==> src/rtl/trace_pkg.sv <==
// Shared definitions for the write-back trace UART path.
package trace_pkg;

    typedef enum logic [1:0] {
        ST_IDLE,
        ST_START,
        ST_DATA,
        ST_STOP
    } tx_state_e;

    localparam int unsigned UART_DATA_BITS = 8;
    localparam int unsigned BYTES_PER_WORD = 4;

endpackage

==> src/rtl/sync_fifo.sv <==
// Single-clock show-ahead FIFO; a push into a full FIFO is accepted when a pop happens in the same cycle.
module sync_fifo #(
    parameter int unsigned WIDTH = 32,
    parameter int unsigned DEPTH = 16
) (
    input  logic             clk,
    input  logic             rst_n,
    input  logic             push,
    input  logic             pop,
    input  logic [WIDTH-1:0] din,
    output logic [WIDTH-1:0] dout,
    output logic             full,
    output logic             empty
);

    localparam int unsigned AW = $clog2(DEPTH);

    logic [WIDTH-1:0] mem_q [DEPTH];
    logic [AW:0]      wr_ptr_q, wr_ptr_d;
    logic [AW:0]      rd_ptr_q, rd_ptr_d;
    logic             do_push, do_pop;

    // Extra pointer MSB tells full from empty when the indices match.
    always_comb begin
        empty    = (wr_ptr_q == rd_ptr_q);
        full     = (wr_ptr_q[AW] != rd_ptr_q[AW]) && (wr_ptr_q[AW-1:0] == rd_ptr_q[AW-1:0]);
        do_pop   = pop && !empty;
        do_push  = push && (!full || do_pop);
        wr_ptr_d = wr_ptr_q + (do_push ? (AW+1)'(1) : '0);
        rd_ptr_d = rd_ptr_q + (do_pop ? (AW+1)'(1) : '0);
        dout     = mem_q[rd_ptr_q[AW-1:0]];
    end

    always_ff @(posedge clk or negedge rst_n) begin
        if (!rst_n) begin
            wr_ptr_q <= '0;
            rd_ptr_q <= '0;
        end else begin
            wr_ptr_q <= wr_ptr_d;
            rd_ptr_q <= rd_ptr_d;
        end
    end

    always_ff @(posedge clk) begin
        if (do_push) begin
            mem_q[wr_ptr_q[AW-1:0]] <= din;
        end
    end

endmodule

==> src/rtl/wb_trace_uart_tx.sv <==
// Captures non-zero processor write-back values into a FIFO and sends each as four big-endian 8N1 UART frames.
module wb_trace_uart_tx
    import trace_pkg::*;
#(
    parameter int unsigned CLKS_PER_BIT = 868,
    parameter int unsigned FIFO_DEPTH   = 16
) (
    input  logic        Clk,
    input  logic        Reset_n,
    input  logic [31:0] in_write_data,
    input  logic        in_enable,
    output logic        tx,
    output logic        busy,
    output logic        overflow,
    output logic [15:0] word_count
);

    localparam int unsigned    TW   = $clog2(CLKS_PER_BIT);
    localparam logic [TW-1:0]  TMAX = TW'(CLKS_PER_BIT - 1);

    tx_state_e   state_q, state_d;
    logic [TW-1:0] timer_q, timer_d;
    logic [2:0]  bit_q, bit_d;
    logic [1:0]  byte_q, byte_d;
    logic [31:0] shift_q, shift_d;
    logic        overflow_q, overflow_d;
    logic [15:0] count_q, count_d;

    logic        fifo_full, fifo_empty, push, pop, capture, bit_end;
    logic [31:0] fifo_dout;
    logic [7:0]  cur_byte;

    sync_fifo #(
        .WIDTH (32),
        .DEPTH (FIFO_DEPTH)
    ) u_fifo (
        .clk   (Clk),
        .rst_n (Reset_n),
        .push  (push),
        .pop   (pop),
        .din   (in_write_data),
        .dout  (fifo_dout),
        .full  (fifo_full),
        .empty (fifo_empty)
    );

    // A pop in the same cycle frees a slot, so a full FIFO can still accept.
    always_comb begin
        pop        = (state_q == ST_IDLE) && !fifo_empty;
        capture    = in_enable && (in_write_data != '0);
        push       = capture && (!fifo_full || pop);
        overflow_d = overflow_q | (capture && fifo_full && !pop);
        count_d    = count_q + (push ? 16'd1 : 16'd0);
    end

    always_comb begin
        state_d = state_q;
        timer_d = '0;
        bit_d   = bit_q;
        byte_d  = byte_q;
        shift_d = shift_q;
        bit_end = (timer_q == TMAX);
        if (state_q != ST_IDLE) begin
            timer_d = bit_end ? '0 : timer_q + TW'(1);
        end
        case (state_q)
            ST_IDLE: begin
                if (pop) begin
                    shift_d = fifo_dout;
                    byte_d  = '0;
                    bit_d   = '0;
                    state_d = ST_START;
                end
            end
            ST_START: begin
                if (bit_end) begin
                    bit_d   = '0;
                    state_d = ST_DATA;
                end
            end
            ST_DATA: begin
                if (bit_end) begin
                    if (bit_q == 3'(UART_DATA_BITS - 1)) begin
                        state_d = ST_STOP;
                    end else begin
                        bit_d = bit_q + 3'd1;
                    end
                end
            end
            ST_STOP: begin
                if (bit_end) begin
                    if (byte_q != 2'(BYTES_PER_WORD - 1)) begin
                        byte_d  = byte_q + 2'd1;
                        shift_d = shift_q << UART_DATA_BITS;
                        state_d = ST_START;
                    end else begin
                        state_d = ST_IDLE;
                    end
                end
            end
            default: state_d = ST_IDLE;
        endcase
    end

    // The byte on the wire is always the top of the shift word.
    always_comb begin
        cur_byte = shift_q[31 -: 8];
        case (state_q)
            ST_START: tx = 1'b0;
            ST_DATA:  tx = cur_byte[bit_q];
            default:  tx = 1'b1;
        endcase
        busy       = (state_q != ST_IDLE) || !fifo_empty;
        overflow   = overflow_q;
        word_count = count_q;
    end

    always_ff @(posedge Clk or negedge Reset_n) begin
        if (!Reset_n) begin
            state_q    <= ST_IDLE;
            timer_q    <= '0;
            bit_q      <= '0;
            byte_q     <= '0;
            shift_q    <= '0;
            overflow_q <= 1'b0;
            count_q    <= '0;
        end else begin
            state_q    <= state_d;
            timer_q    <= timer_d;
            bit_q      <= bit_d;
            byte_q     <= byte_d;
            shift_q    <= shift_d;
            overflow_q <= overflow_d;
            count_q    <= count_d;
        end
    end

endmodule

==> config.mk <==
export PLATFORM = asap7
export DESIGN_NAME = wb_trace_uart_tx
export DESIGN_NICKNAME = d
export VERILOG_FILES = /design/src/rtl/trace_pkg.sv /design/src/rtl/sync_fifo.sv /design/src/rtl/wb_trace_uart_tx.sv
export SDC_FILE = /design/constraint.sdc
export NUM_CORES = 1
export LEC_CHECK = 0
export ABC_AREA = 1
export BUFFER_PORTS_ARGS = -buffer_cell BUFx2_ASAP7_75t_R
export CAP_MARGIN = 0
export CORE_MARGIN = 1
export CORE_UTILIZATION = 35
export CORNER = BC
export CTS_CLUSTER_DIAMETER = 10
export DETAILED_ROUTE_END_ITERATION = 7
export GPL_TIMING_DRIVEN = 0
export PLACE_DENSITY = 0.5
export SLEW_MARGIN = 20
export SYNTH_ARGS = -nofsm -noshare
export SYNTH_HDL_FRONTEND = slang
export SYNTH_HIERARCHICAL = 1
export SYNTH_MINIMUM_KEEP_SIZE = 0
export SYNTH_SLANG_ARGS = --single-unit
==> constraint.sdc <==
# times in ps, capacitances in fF
create_clock -name Clk -period 360 [get_ports Clk]
set_input_delay 54 -clock Clk [delete_from_list [all_inputs] [get_ports Clk]]
set_output_delay 54 -clock Clk [all_outputs]
set_load 5 [all_outputs]
==> reports/metrics.cfg, run 1 <==
[floorplanning]
die-area_um2 = 1630
row_count = 142
start_util = 0.351
die_w_um = 40.4
ios = 54
core-area_um2 = 1470
die_y_um = 40.4

[placement]
dpl_cell_area_um2 = 535
port_buffers = 53
gp_congestion = 0.631
post-dp-hpwl_um = 13400

[finish]
nets = 4344
final_common_cell = NAND2x1
nFillCells = 7442
syn2layout_area_growth_pct = 9.28
diodes = 0
final_cell_mix = NAND2x1 (580), AO21x1 (563), INVx1 (548)
fin_area_um2 = 565
final_util = 0.384
drive_gt1_frac = 0.165

[cts]
cts_buffers = 42
clk_pin_slew_ps = 13
h-tree-depth = 2
cts_tree = built
cts_buffer_depth = 3
cts.sinks = 588
insertion_delay_ps = 79
cts-root-buf = BUFx8

[timing]
fin_crit_sh = 0.982
finalMaxSlewViolations = 0
finalClockSkew_ps = 9.55
fmax_mhz = 2830
rsz0062_at_grt = true
timing.hold.ws_ps = 9.67
relSlewSlack = 0.658
hold_viol = 0
fin_crit_ps = 354
tightest_slew_ps = 110
setup_viol = 0

[power_and_ir_drop]
power_density_nw_per_um2 = 23500
power_switching_mw = 5.84
pwr-share-seq = 0.358
p_int_mw = 7.42
power_leakage_nw = 350
peakVddDrop_uv = 7080
combPwrFrac = 0.468
clkPwrFrac = 0.174
netSwitchingFraction = 0.441

[critical_path]
crit_family = simple AND/OR/NAND/NOR gates
critPathArrivalTime_ps = 418
crit_slowest_cell = DFFASRHQNx1
worstPathRequired_ps = 425
critPathBufInv = 6
crit_type = register to register
worst_path_largest_cell_delay_ps = 42
worstSetupEndpointType = register
cp_max_fo = 10
cp-start-kind = register
crit_chain = BUFx6f, XOR2x2, NOR2x2, NAND2x2, NOR2x2, INVx1, AND3x2, BUFx6f, INVx5, AND2x4, NOR2x2, OAI21x1, NOR3x1, BUFx4f, BUFx6f, NAND3x1, NAND2x1

[drt]
routedLengthm2_um = 7310
wl_m3_um = 9050
ant_nets = 0
num_vias = 38400
dr.pass1.iters = 4
wl_m4_um = 1640
via_per_inst = 8.19
wirelength_um = 18500
drt_iter0_markers = 689
wl_per_cell_um = 3.93
drc = 0

[logic_synthesis]
synth_comb_area_leader = simple AND/OR/NAND/NOR gates
syn_inst = 4097
async_reset_ff_frac = 0.129
ys_ff_latch = 588
synth_compound_area_frac = 0.243
synth.cell_area_um2 = 517
synthXorXnorAreaFrac = 0.00717
yosys.area_share.simple = 0.296
synth_ff_type = DFFHQNx1
synth_top_area_cell = DFFHQNx1
seq_area_frac_synth = 0.345
yosys.area.top_type_share = 0.289
ys_types = 43
synth_area_per_cell_um2 = 0.126
synth_fa_ha_area_frac = 0
synth.area.top_cells = DFFHQNx1 (29%), NAND3x1 (15%), OAI21x1 (11%)
yosys_warnings = 33

[grt]
grt_pass1_vias = 32400
grt_util_m4 = 0.0363
m2_usage = 0.309
grt_max_degree = 33
grtUsagem3 = 0.275
busiest_layer = M2
grt_overflow_total = 0
track_usage = 0.132
grt_pass1_wl_um = 24500

[job]
maxCapViolations = 0

[min_path]
hp-class = input pin to asynchronous set/reset pin

[run_status]
status = completed

## registers in the layout (all words and copies together), names as in the netlist, 3 cells and up
name             count
u_fifo/wr_ptr_q      5
u_fifo/rd_ptr_q      5
timer_q             10
shift_q             32
u_fifo/mem_q       512
word_count          16
bit_q                3
## kinds of logic (layout without fill, tap and decap cells)
kind of cell / count (synthesis) / count (layout)
AOI/OAI and AO/OA: 1215 / 1215
xor gates and xnor gates: 23 / 23
buffers and inverters: 953 / 1121
DFF: 588 / 588
other: 2 / 76
and+or+nand+nor: 1316 / 1316
## worst reg2reg max path: stages, from the launching register on
cell and delay (ps):
DFFASRHQNx1 42, BUFx6f 19, XOR2x2 28, NOR2x2 11
NAND2x2 12, NOR2x2 9, INVx1 7, AND3x2 21
BUFx6f 14, INVx5 5, AND2x4 16, NOR2x2 11
OAI21x1 26, NOR3x1 20, BUFx4f 24, BUFx6f 52
NAND3x1 15, NAND2x1 11
## through the flow
| stage | TNS, ps | power, mW | worst slack [ps] | instances |
|---|---|---|---|---|
| floorplan | 0 | 9.70 | 4.23 | 4171 |
| global placement | -21471 | 10.7 | -80.8 | 4580 |
| detailed placement | -22132 | 10.7 | -80.2 | 4582 |
| CTS | 0 | 13.2 | 0.200 | 4678 |
| global route | -106 | 13.6 | -6.01 | 4695 |
| finish | 0 | 13.3 | 6.36 | 4695 |
## timing repair
item / CTS / global route
setup buffers: 17 / 14
setup endpoints to repair: 506 / 483
pin swaps: 5 / 1
hold endpoints to repair: 21 / 0
cloned: 3 / 3
hold buffers: 3 / 0
resized for setup: 182 / 29
## cells in the mapped netlist (all sizes together), types with 9 or more instances
master	n
NOR2	170
NAND2	584
INV	552
AOI21	12
DFFHQN	512
BUF	401
AND2	24
AO221	24
AO22	32
OA21	57
AND3	30
AO21	580
NAND3	493
XOR2	21
AOI22	9
NOR3	9
OAI21	497
DFFASRHQN	76
## power by group through the flow
stage / Sequential [mW] / Clock (mW) / Combinational, mW
after floorplan: 4.73 / 0 / 4.97
after global placement: 4.83 / 0 / 5.84
after detailed placement: 4.83 / 0 / 5.88
after CTS: 4.75 / 2.31 / 6.09
after global routing: 4.80 / 2.38 / 6.41
final: 4.75 / 2.30 / 6.21
## final cells by class
type,count,area (um2),area share
multi-input combinational,2554,283,0.501
buffer,400,37.2,0.0659
tie,76,3.32,0.00589
tap,356,10.4,0.0184
sequential,588,178,0.315
timing repair buffer,95,8.89,0.0157
inverter,552,24.3,0.0430
clock inverter,22,5.00,0.00886
clock buffer,52,14.4,0.0256
## final timing paths
| check | cells past startpoint | from | endpoint | slack, ps |
|---|---|---|---|---|
| min in group Clk | 4 | in_enable | overflow | 11 |
| setup / recovery | 17 | u_fifo/rd_ptr_q[3] | u_fifo/mem_q[6][15] | 6 |
| hold / removal | 4 | Reset_n | shift_q[18] | 10 |
| setup reg to reg | 17 | u_fifo/rd_ptr_q[3] | u_fifo/mem_q[6][15] | 6 |
| max in group asynchronous | 5 | Reset_n | word_count[12] | 297 |
| hold reg to reg | 1 | bit_q[2] | bit_q[2] | 42 |
## metal layers
layer	vias to the layer above	share of wire
M3	2165	0.49
M7	-	0
M4	234	0.089
M6	0	0
M5	0	0.025
M1	13600	-
M2	22500	0.40
Power figures use the tool's default switching activity.
==> run 2: changes to the inputs <==
--- a/config.mk
+++ b/config.mk
@@ -14,7 +14,7 @@
 export CTS_CLUSTER_DIAMETER = 10
 export DETAILED_ROUTE_END_ITERATION = 7
 export GPL_TIMING_DRIVEN = 0
-export PLACE_DENSITY = 0.5
+export PLACE_DENSITY_LB_ADDON = 0.25
 export SLEW_MARGIN = 20
 export SYNTH_ARGS = -nofsm -noshare
 export SYNTH_HDL_FRONTEND = slang
==> run 2 against run 1 <==
  * Global-route usage down 0.69 points
  * Design area down 0.59%
  * Non-clock buffer count is 13 higher
  * Largest cell class unchanged
  * Largest power group unchanged
==> reports/metrics.cfg, run 2 (same netlist as run 1, synthesis figures left out) <==
[run_status]
status = completed

[critical_path]
crit_slowest_cell = DFFASRHQNx1
r2r-start = u_fifo/wr_ptr_q[1]
critPathArrivalTime_ps = 418
cp_max_fo = 8
r2r_end = u_fifo/mem_q[6][26]
cpMostUsedCell = NOR2x2
reg2reg_setup_slack_ps = 11
crit_chain = BUFx6f, XOR2x2, NOR2x2, NAND2x2, NOR2x2, INVx1, AND3x2, BUFx6f, INVx5, AND2x4, NOR2x2, INVx1, AOI21x1, BUFx3, NAND3x1, BUFx10, BUFx12f, BUFx4f, OAI21x1, NAND2x1
worstSetupEndpointType = register
worst_path_largest_cell_delay_ps = 44
rr_worst_depth = 20
crit_type = register to register
worstPathRequired_ps = 429
cp-start-kind = register

[drt]
wirelength_um = 17600
via_per_inst = 8.20
drc = 0
num_vias = 38500
wl_per_cell_um = 3.74
dr.pass1.iters = 4
drt_iter0_markers = 721
ant_nets = 0

[cts]
insertion_delay_ps = 79
cts-root-buf = BUFx8
cts_buffers = 37
cts.sinks = 588
h-tree-depth = 2
cts_tree = built
cts_buffer_depth = 3
clk_pin_slew_ps = 17

[timing]
tightest_slew_ps = 103
setup_viol = 0
fin_crit_sh = 0.970
relSlewSlack = 0.679
finalClockSkew_ps = 10.5
fmax_mhz = 2860
finalMaxSlewViolations = 0
hold_viol = 0
fin_crit_ps = 349
tns_ps = 0

[grt]
grt_pass1_vias = 32200
track_usage = 0.126
grt_pass1_wl_um = 23500
grt_overflow_total = 0
grt_max_degree = 33

[floorplanning]
die-area_um2 = 1630
die_w_um = 40.4
row_count = 142
ios = 54
core-area_um2 = 1470
start_util = 0.351
die_y_um = 40.4

[finish]
diodes = 0
final_cell_mix = NAND2x1 (580), AO21x1 (563), INVx1 (549)
ff_latch_area_um2 = 178
drive_gt1_frac = 0.166
largest_register_ffs = 512
multiInputGateArea_um2 = 283
final_common_cell = NAND2x1
syn2layout_area_growth_pct = 8.64
fin_area_um2 = 561
nFillCells = 7340
nets = 4352
fin_cells = 4701
final_util = 0.381

[power_and_ir_drop]
power_density_nw_per_um2 = 23300
p_total_mw = 13.1
power_leakage_nw = 349
peakVddDrop_uv = 6940

[placement]
post-dp-hpwl_um = 12800
port_buffers = 53
gp_congestion = 0.637
dpl_cell_area_um2 = 535
post-place-cells = 4582

[job]
maxCapViolations = 0

[min_path]
hp-class = input pin to asynchronous set/reset pin

## run 2: final cells by class
| type | count | area share |
|---|---|---|
| Buffer | 400 | 0.0637 |
| Tie cell | 76 | 0.00592 |
| Multi-Input combinational cell | 2554 | 0.504 |
| Clock inverter | 17 | 0.00486 |
| Tap cell | 356 | 0.0185 |
| Sequential cell | 588 | 0.317 |
| Inverter | 552 | 0.0433 |
| Timing Repair Buffer | 108 | 0.0187 |
| Clock buffer | 50 | 0.0237 |
## run 2: worst max-delay path by stage
| stage | cells after the start | slack, ps | to | startpoint |
|---|---|---|---|---|
| floorplan | 17 | 4 | u_fifo/wr_ptr_q[3] | u_fifo/wr_ptr_q[1] |
| global placement | 17 | -76 | u_fifo/mem_q[3][19] | u_fifo/rd_ptr_q[3] |
| detailed placement | 17 | -75 | u_fifo/mem_q[3][19] | u_fifo/rd_ptr_q[3] |
| CTS | 19 | 0.2 | u_fifo/mem_q[0][20] | u_fifo/wr_ptr_q[0] |
| global route | 20 | -0.4 | u_fifo/mem_q[6][15] | u_fifo/wr_ptr_q[1] |
| finish | 20 | 11 | u_fifo/mem_q[6][26] | u_fifo/wr_ptr_q[1] |
## run 2: layer usage
layer,global-route usage,routed length [um]
M7,0,0
M6,0,0
M5,0.0189,336
M2,0.294,6740
M4,0.0383,1920
M3,0.259,8590
## run 2: report_power, final
group | switching (mW) | internal (mW) | total (mW)
clock network | 1.03 | 1.08 | 2.11
logic | 4.13 | 2.06 | 6.20
registers | 0.590 | 4.16 | 4.75
## run 2: repair_timing
action                                 in CTS  in global routing
setup buffers                              13                 28
setup endpoints to repair                 497                482
hold buffers                                2                  0
pin swaps                                   3                  2
endpoints found under the hold margin      14                  0
cloned                                      5                  5
gates resized for setup                    97                 69
## run 2: per-stage QoR
stage               worst slack [ps]  hold slack, ps
global placement               -76.0            41.3
finish                          10.9            7.37
global route                  -0.361            2.26
CTS                            0.160            2.93
floorplan                       4.23            37.1
detailed placement             -75.0            42.2
## run 2: worst max-delay path, delay by kind of cell (launching register included)
kind,cells,cell delay [ps]
flip-flops,1,44
buffers and inverters,9,130
XOR/XNOR,1,25
AND/OR/NAND/NOR,8,97
AO/OA/AOI/OAI,2,30
==> run 3: changes to the inputs <==
==> constraint.sdc (replaced) <==
# times in ps, capacitances in fF
create_clock -name Clk -period 370 [get_ports Clk]
set_input_delay 55.5 -clock Clk [delete_from_list [all_inputs] [get_ports Clk]]
set_output_delay 55.5 -clock Clk [all_outputs]
set_load 5 [all_outputs]
==> run 3 against run 2 <==
  * Non-clock buffer count down 17
  * Cell count is 0.36% lower
  * Worst hold slack better by 1.4 ps
  * Register-to-register slack got worse by 6 ps
  * Clock power shrank 3%
  * Worst setup slack got worse by 6.5 ps
  * Fmax down 4.5%
  * Via count up 0.34%
  * Global-route usage about the same
  * Combinational power decreased by 3.7%
  * Wire length fell by 0.14%
  * Core utilization down 0.18 points
  * Critical path type unchanged
  * Largest cell class unchanged
==> reports/metrics.cfg, run 3 (same netlist as run 1, synthesis figures left out) <==
[drt]
drt_iter0_markers = 649
drc = 0
wl_m4_um = 1910
ant_nets = 0
dr.pass1.iters = 4
wl_m3_um = 8550
wl_per_cell_um = 3.75
routedLengthm2_um = 6740
via_per_inst = 8.25
top_layer_used = M6
wirelength_um = 17600
num_vias = 38700

[floorplanning]
die_w_um = 40.4
start_util = 0.351
ios = 54
die_y_um = 40.4
core-area_um2 = 1470
die-area_um2 = 1630
row_count = 142

[timing]
tns_ps = 0
setup_viol = 0
relSlewSlack = 0.684
worst_slack_ps = 4.40
fmax_mhz = 2740
finalMaxSlewViolations = 0
fin_crit_ps = 366
finalClockSkew_ps = 10.8
hold_viol = 0
tightest_slew_ps = 101
rsz0062_at_grt = true
fin_crit_sh = 0.988

[grt]
grt_pass1_wl_um = 23500
track_usage = 0.126
grt_pass1_vias = 32200
grt_max_degree = 33
grt_overflow_total = 0

[cts]
h-tree-depth = 2
cts-root-buf = BUFx8
cts_tree = built
clk_pin_slew_ps = 14
cts.sinks = 588
cts_buffers = 37
cts_buffer_depth = 3
insertion_delay_ps = 79

[critical_path]
critPathArrivalTime_ps = 430
worstPathRequired_ps = 434
crit_path_start = u_fifo/rd_ptr_q[3]
crit_family = buffers and inverters
critPathBufInv = 7
r2r_end = u_fifo/mem_q[0][5]
cp_max_fo = 12
worstSetupEndpointType = register
reg2reg_setup_slack_ps = 4
rr_worst_depth = 18
crit_chain = BUFx6f, XOR2x2, NOR2x2, NAND2x2, NOR2x2, INVx1, AND3x2, BUFx6f, INVx5, AND2x4, NOR2x2, OAI21x1, BUFx6f, NOR3x1, BUFx3, BUFx4f, NAND3x1, NAND2x1
cp-start-kind = register
crit_slowest_cell = DFFASRHQNx1
r2r-start = u_fifo/rd_ptr_q[3]
crit_type = register to register
worst_path_largest_cell_delay_ps = 43

[job]
maxCapViolations = 0

[finish]
largest_register_ffs = 512
nets = 4335
fin_cells = 4684
final_util = 0.380
multiInputGateArea_um2 = 283
syn2layout_area_growth_pct = 8.14
final_cell_mix = NAND2x1 (580), AO21x1 (563), INVx1 (549)
nFillCells = 7341
final_common_cell = NAND2x1
drive_gt1_frac = 0.163
ff_latch_area_um2 = 178
diodes = 0

[power_and_ir_drop]
power_density_nw_per_um2 = 22600
peakVddDrop_uv = 6750
netSwitchingFraction = 0.442
p_int_mw = 7.06
p_total_mw = 12.7
power_leakage_nw = 345
clkPwrFrac = 0.162
pwr-share-seq = 0.366
power_switching_mw = 5.59
combPwrFrac = 0.472

[min_path]
hp-class = input pin to asynchronous set/reset pin

[run_status]
status = completed

[placement]
post-dp-hpwl_um = 12800
gp_congestion = 0.637
port_buffers = 53
pre_cts_slack_ps = -65.0
post-place-cells = 4582

## run 3: worst max-delay path by stage
stage                     endpoint  cells after the start
2_1_floorplan   u_fifo/wr_ptr_q[3]                     17
3_3_place_gp   u_fifo/mem_q[3][19]                     17
3_5_place_dp   u_fifo/mem_q[3][19]                     17
4_1_cts        u_fifo/mem_q[0][20]                     19
5_1_grt        u_fifo/mem_q[8][11]                     20
6_report        u_fifo/mem_q[0][5]                     18
## run 3: area by class of cell
class | instances | area share
Buffer | 401 | 0.0630
Clock buffer | 50 | 0.0238
Clock inverter | 17 | 0.00488
Inverter | 552 | 0.0435
Multi-Input combinational cell | 2554 | 0.506
Sequential cell | 588 | 0.319
Tap cell | 356 | 0.0186
Tie cell | 76 | 0.00595
Timing Repair Buffer | 90 | 0.0151
## run 3: timing repair
item	in CTS	in global routing
hold endpoints to repair	14	0
hold buffers	2	0
setup buffers	10	16
resized for setup	94	49
gates cloned	5	2
pin swaps	2	2
endpoints found under the setup margin	492	480
## run 3: routing by layer
metal	global-route usage	up-vias
M7	0	-
M6	0	0
M5	0.0189	6
M4	0.0383	233
M3	0.259	2570
M2	0.294	22300
M1	-	13500
## run 3: power groups by stage
stage               registers, mW  clock network (mW)  logic, mW
finish                       4.62                2.05       5.97
global route                 4.67                2.12       6.15
CTS                          4.62                2.05       5.83
detailed placement           4.70                   0       5.69
global placement             4.70                   0       5.65
floorplan                    4.60                   0       4.84
## run 3: worst reg2reg max path, stage by stage, from the launching register on
cell and delay (ps):
DFFASRHQNx1 43, BUFx6f 18, XOR2x2 29, NOR2x2 11, NAND2x2 14, NOR2x2 12
INVx1 8, AND3x2 21, BUFx6f 17, INVx5 7, AND2x4 16, NOR2x2 10
OAI21x1 12, BUFx6f 17, NOR3x1 18, BUFx3 30, BUFx4f 38, NAND3x1 23
NAND2x1 10
## run 3: stage by stage
step / hold slack, ps / area [um2]
global route: 3.76 / 559
floorplan: 38.6 / 520
detailed placement: 42.2 / 535
CTS: 4.43 / 555
global placement: 41.3 / 534
finish: 8.79 / 559
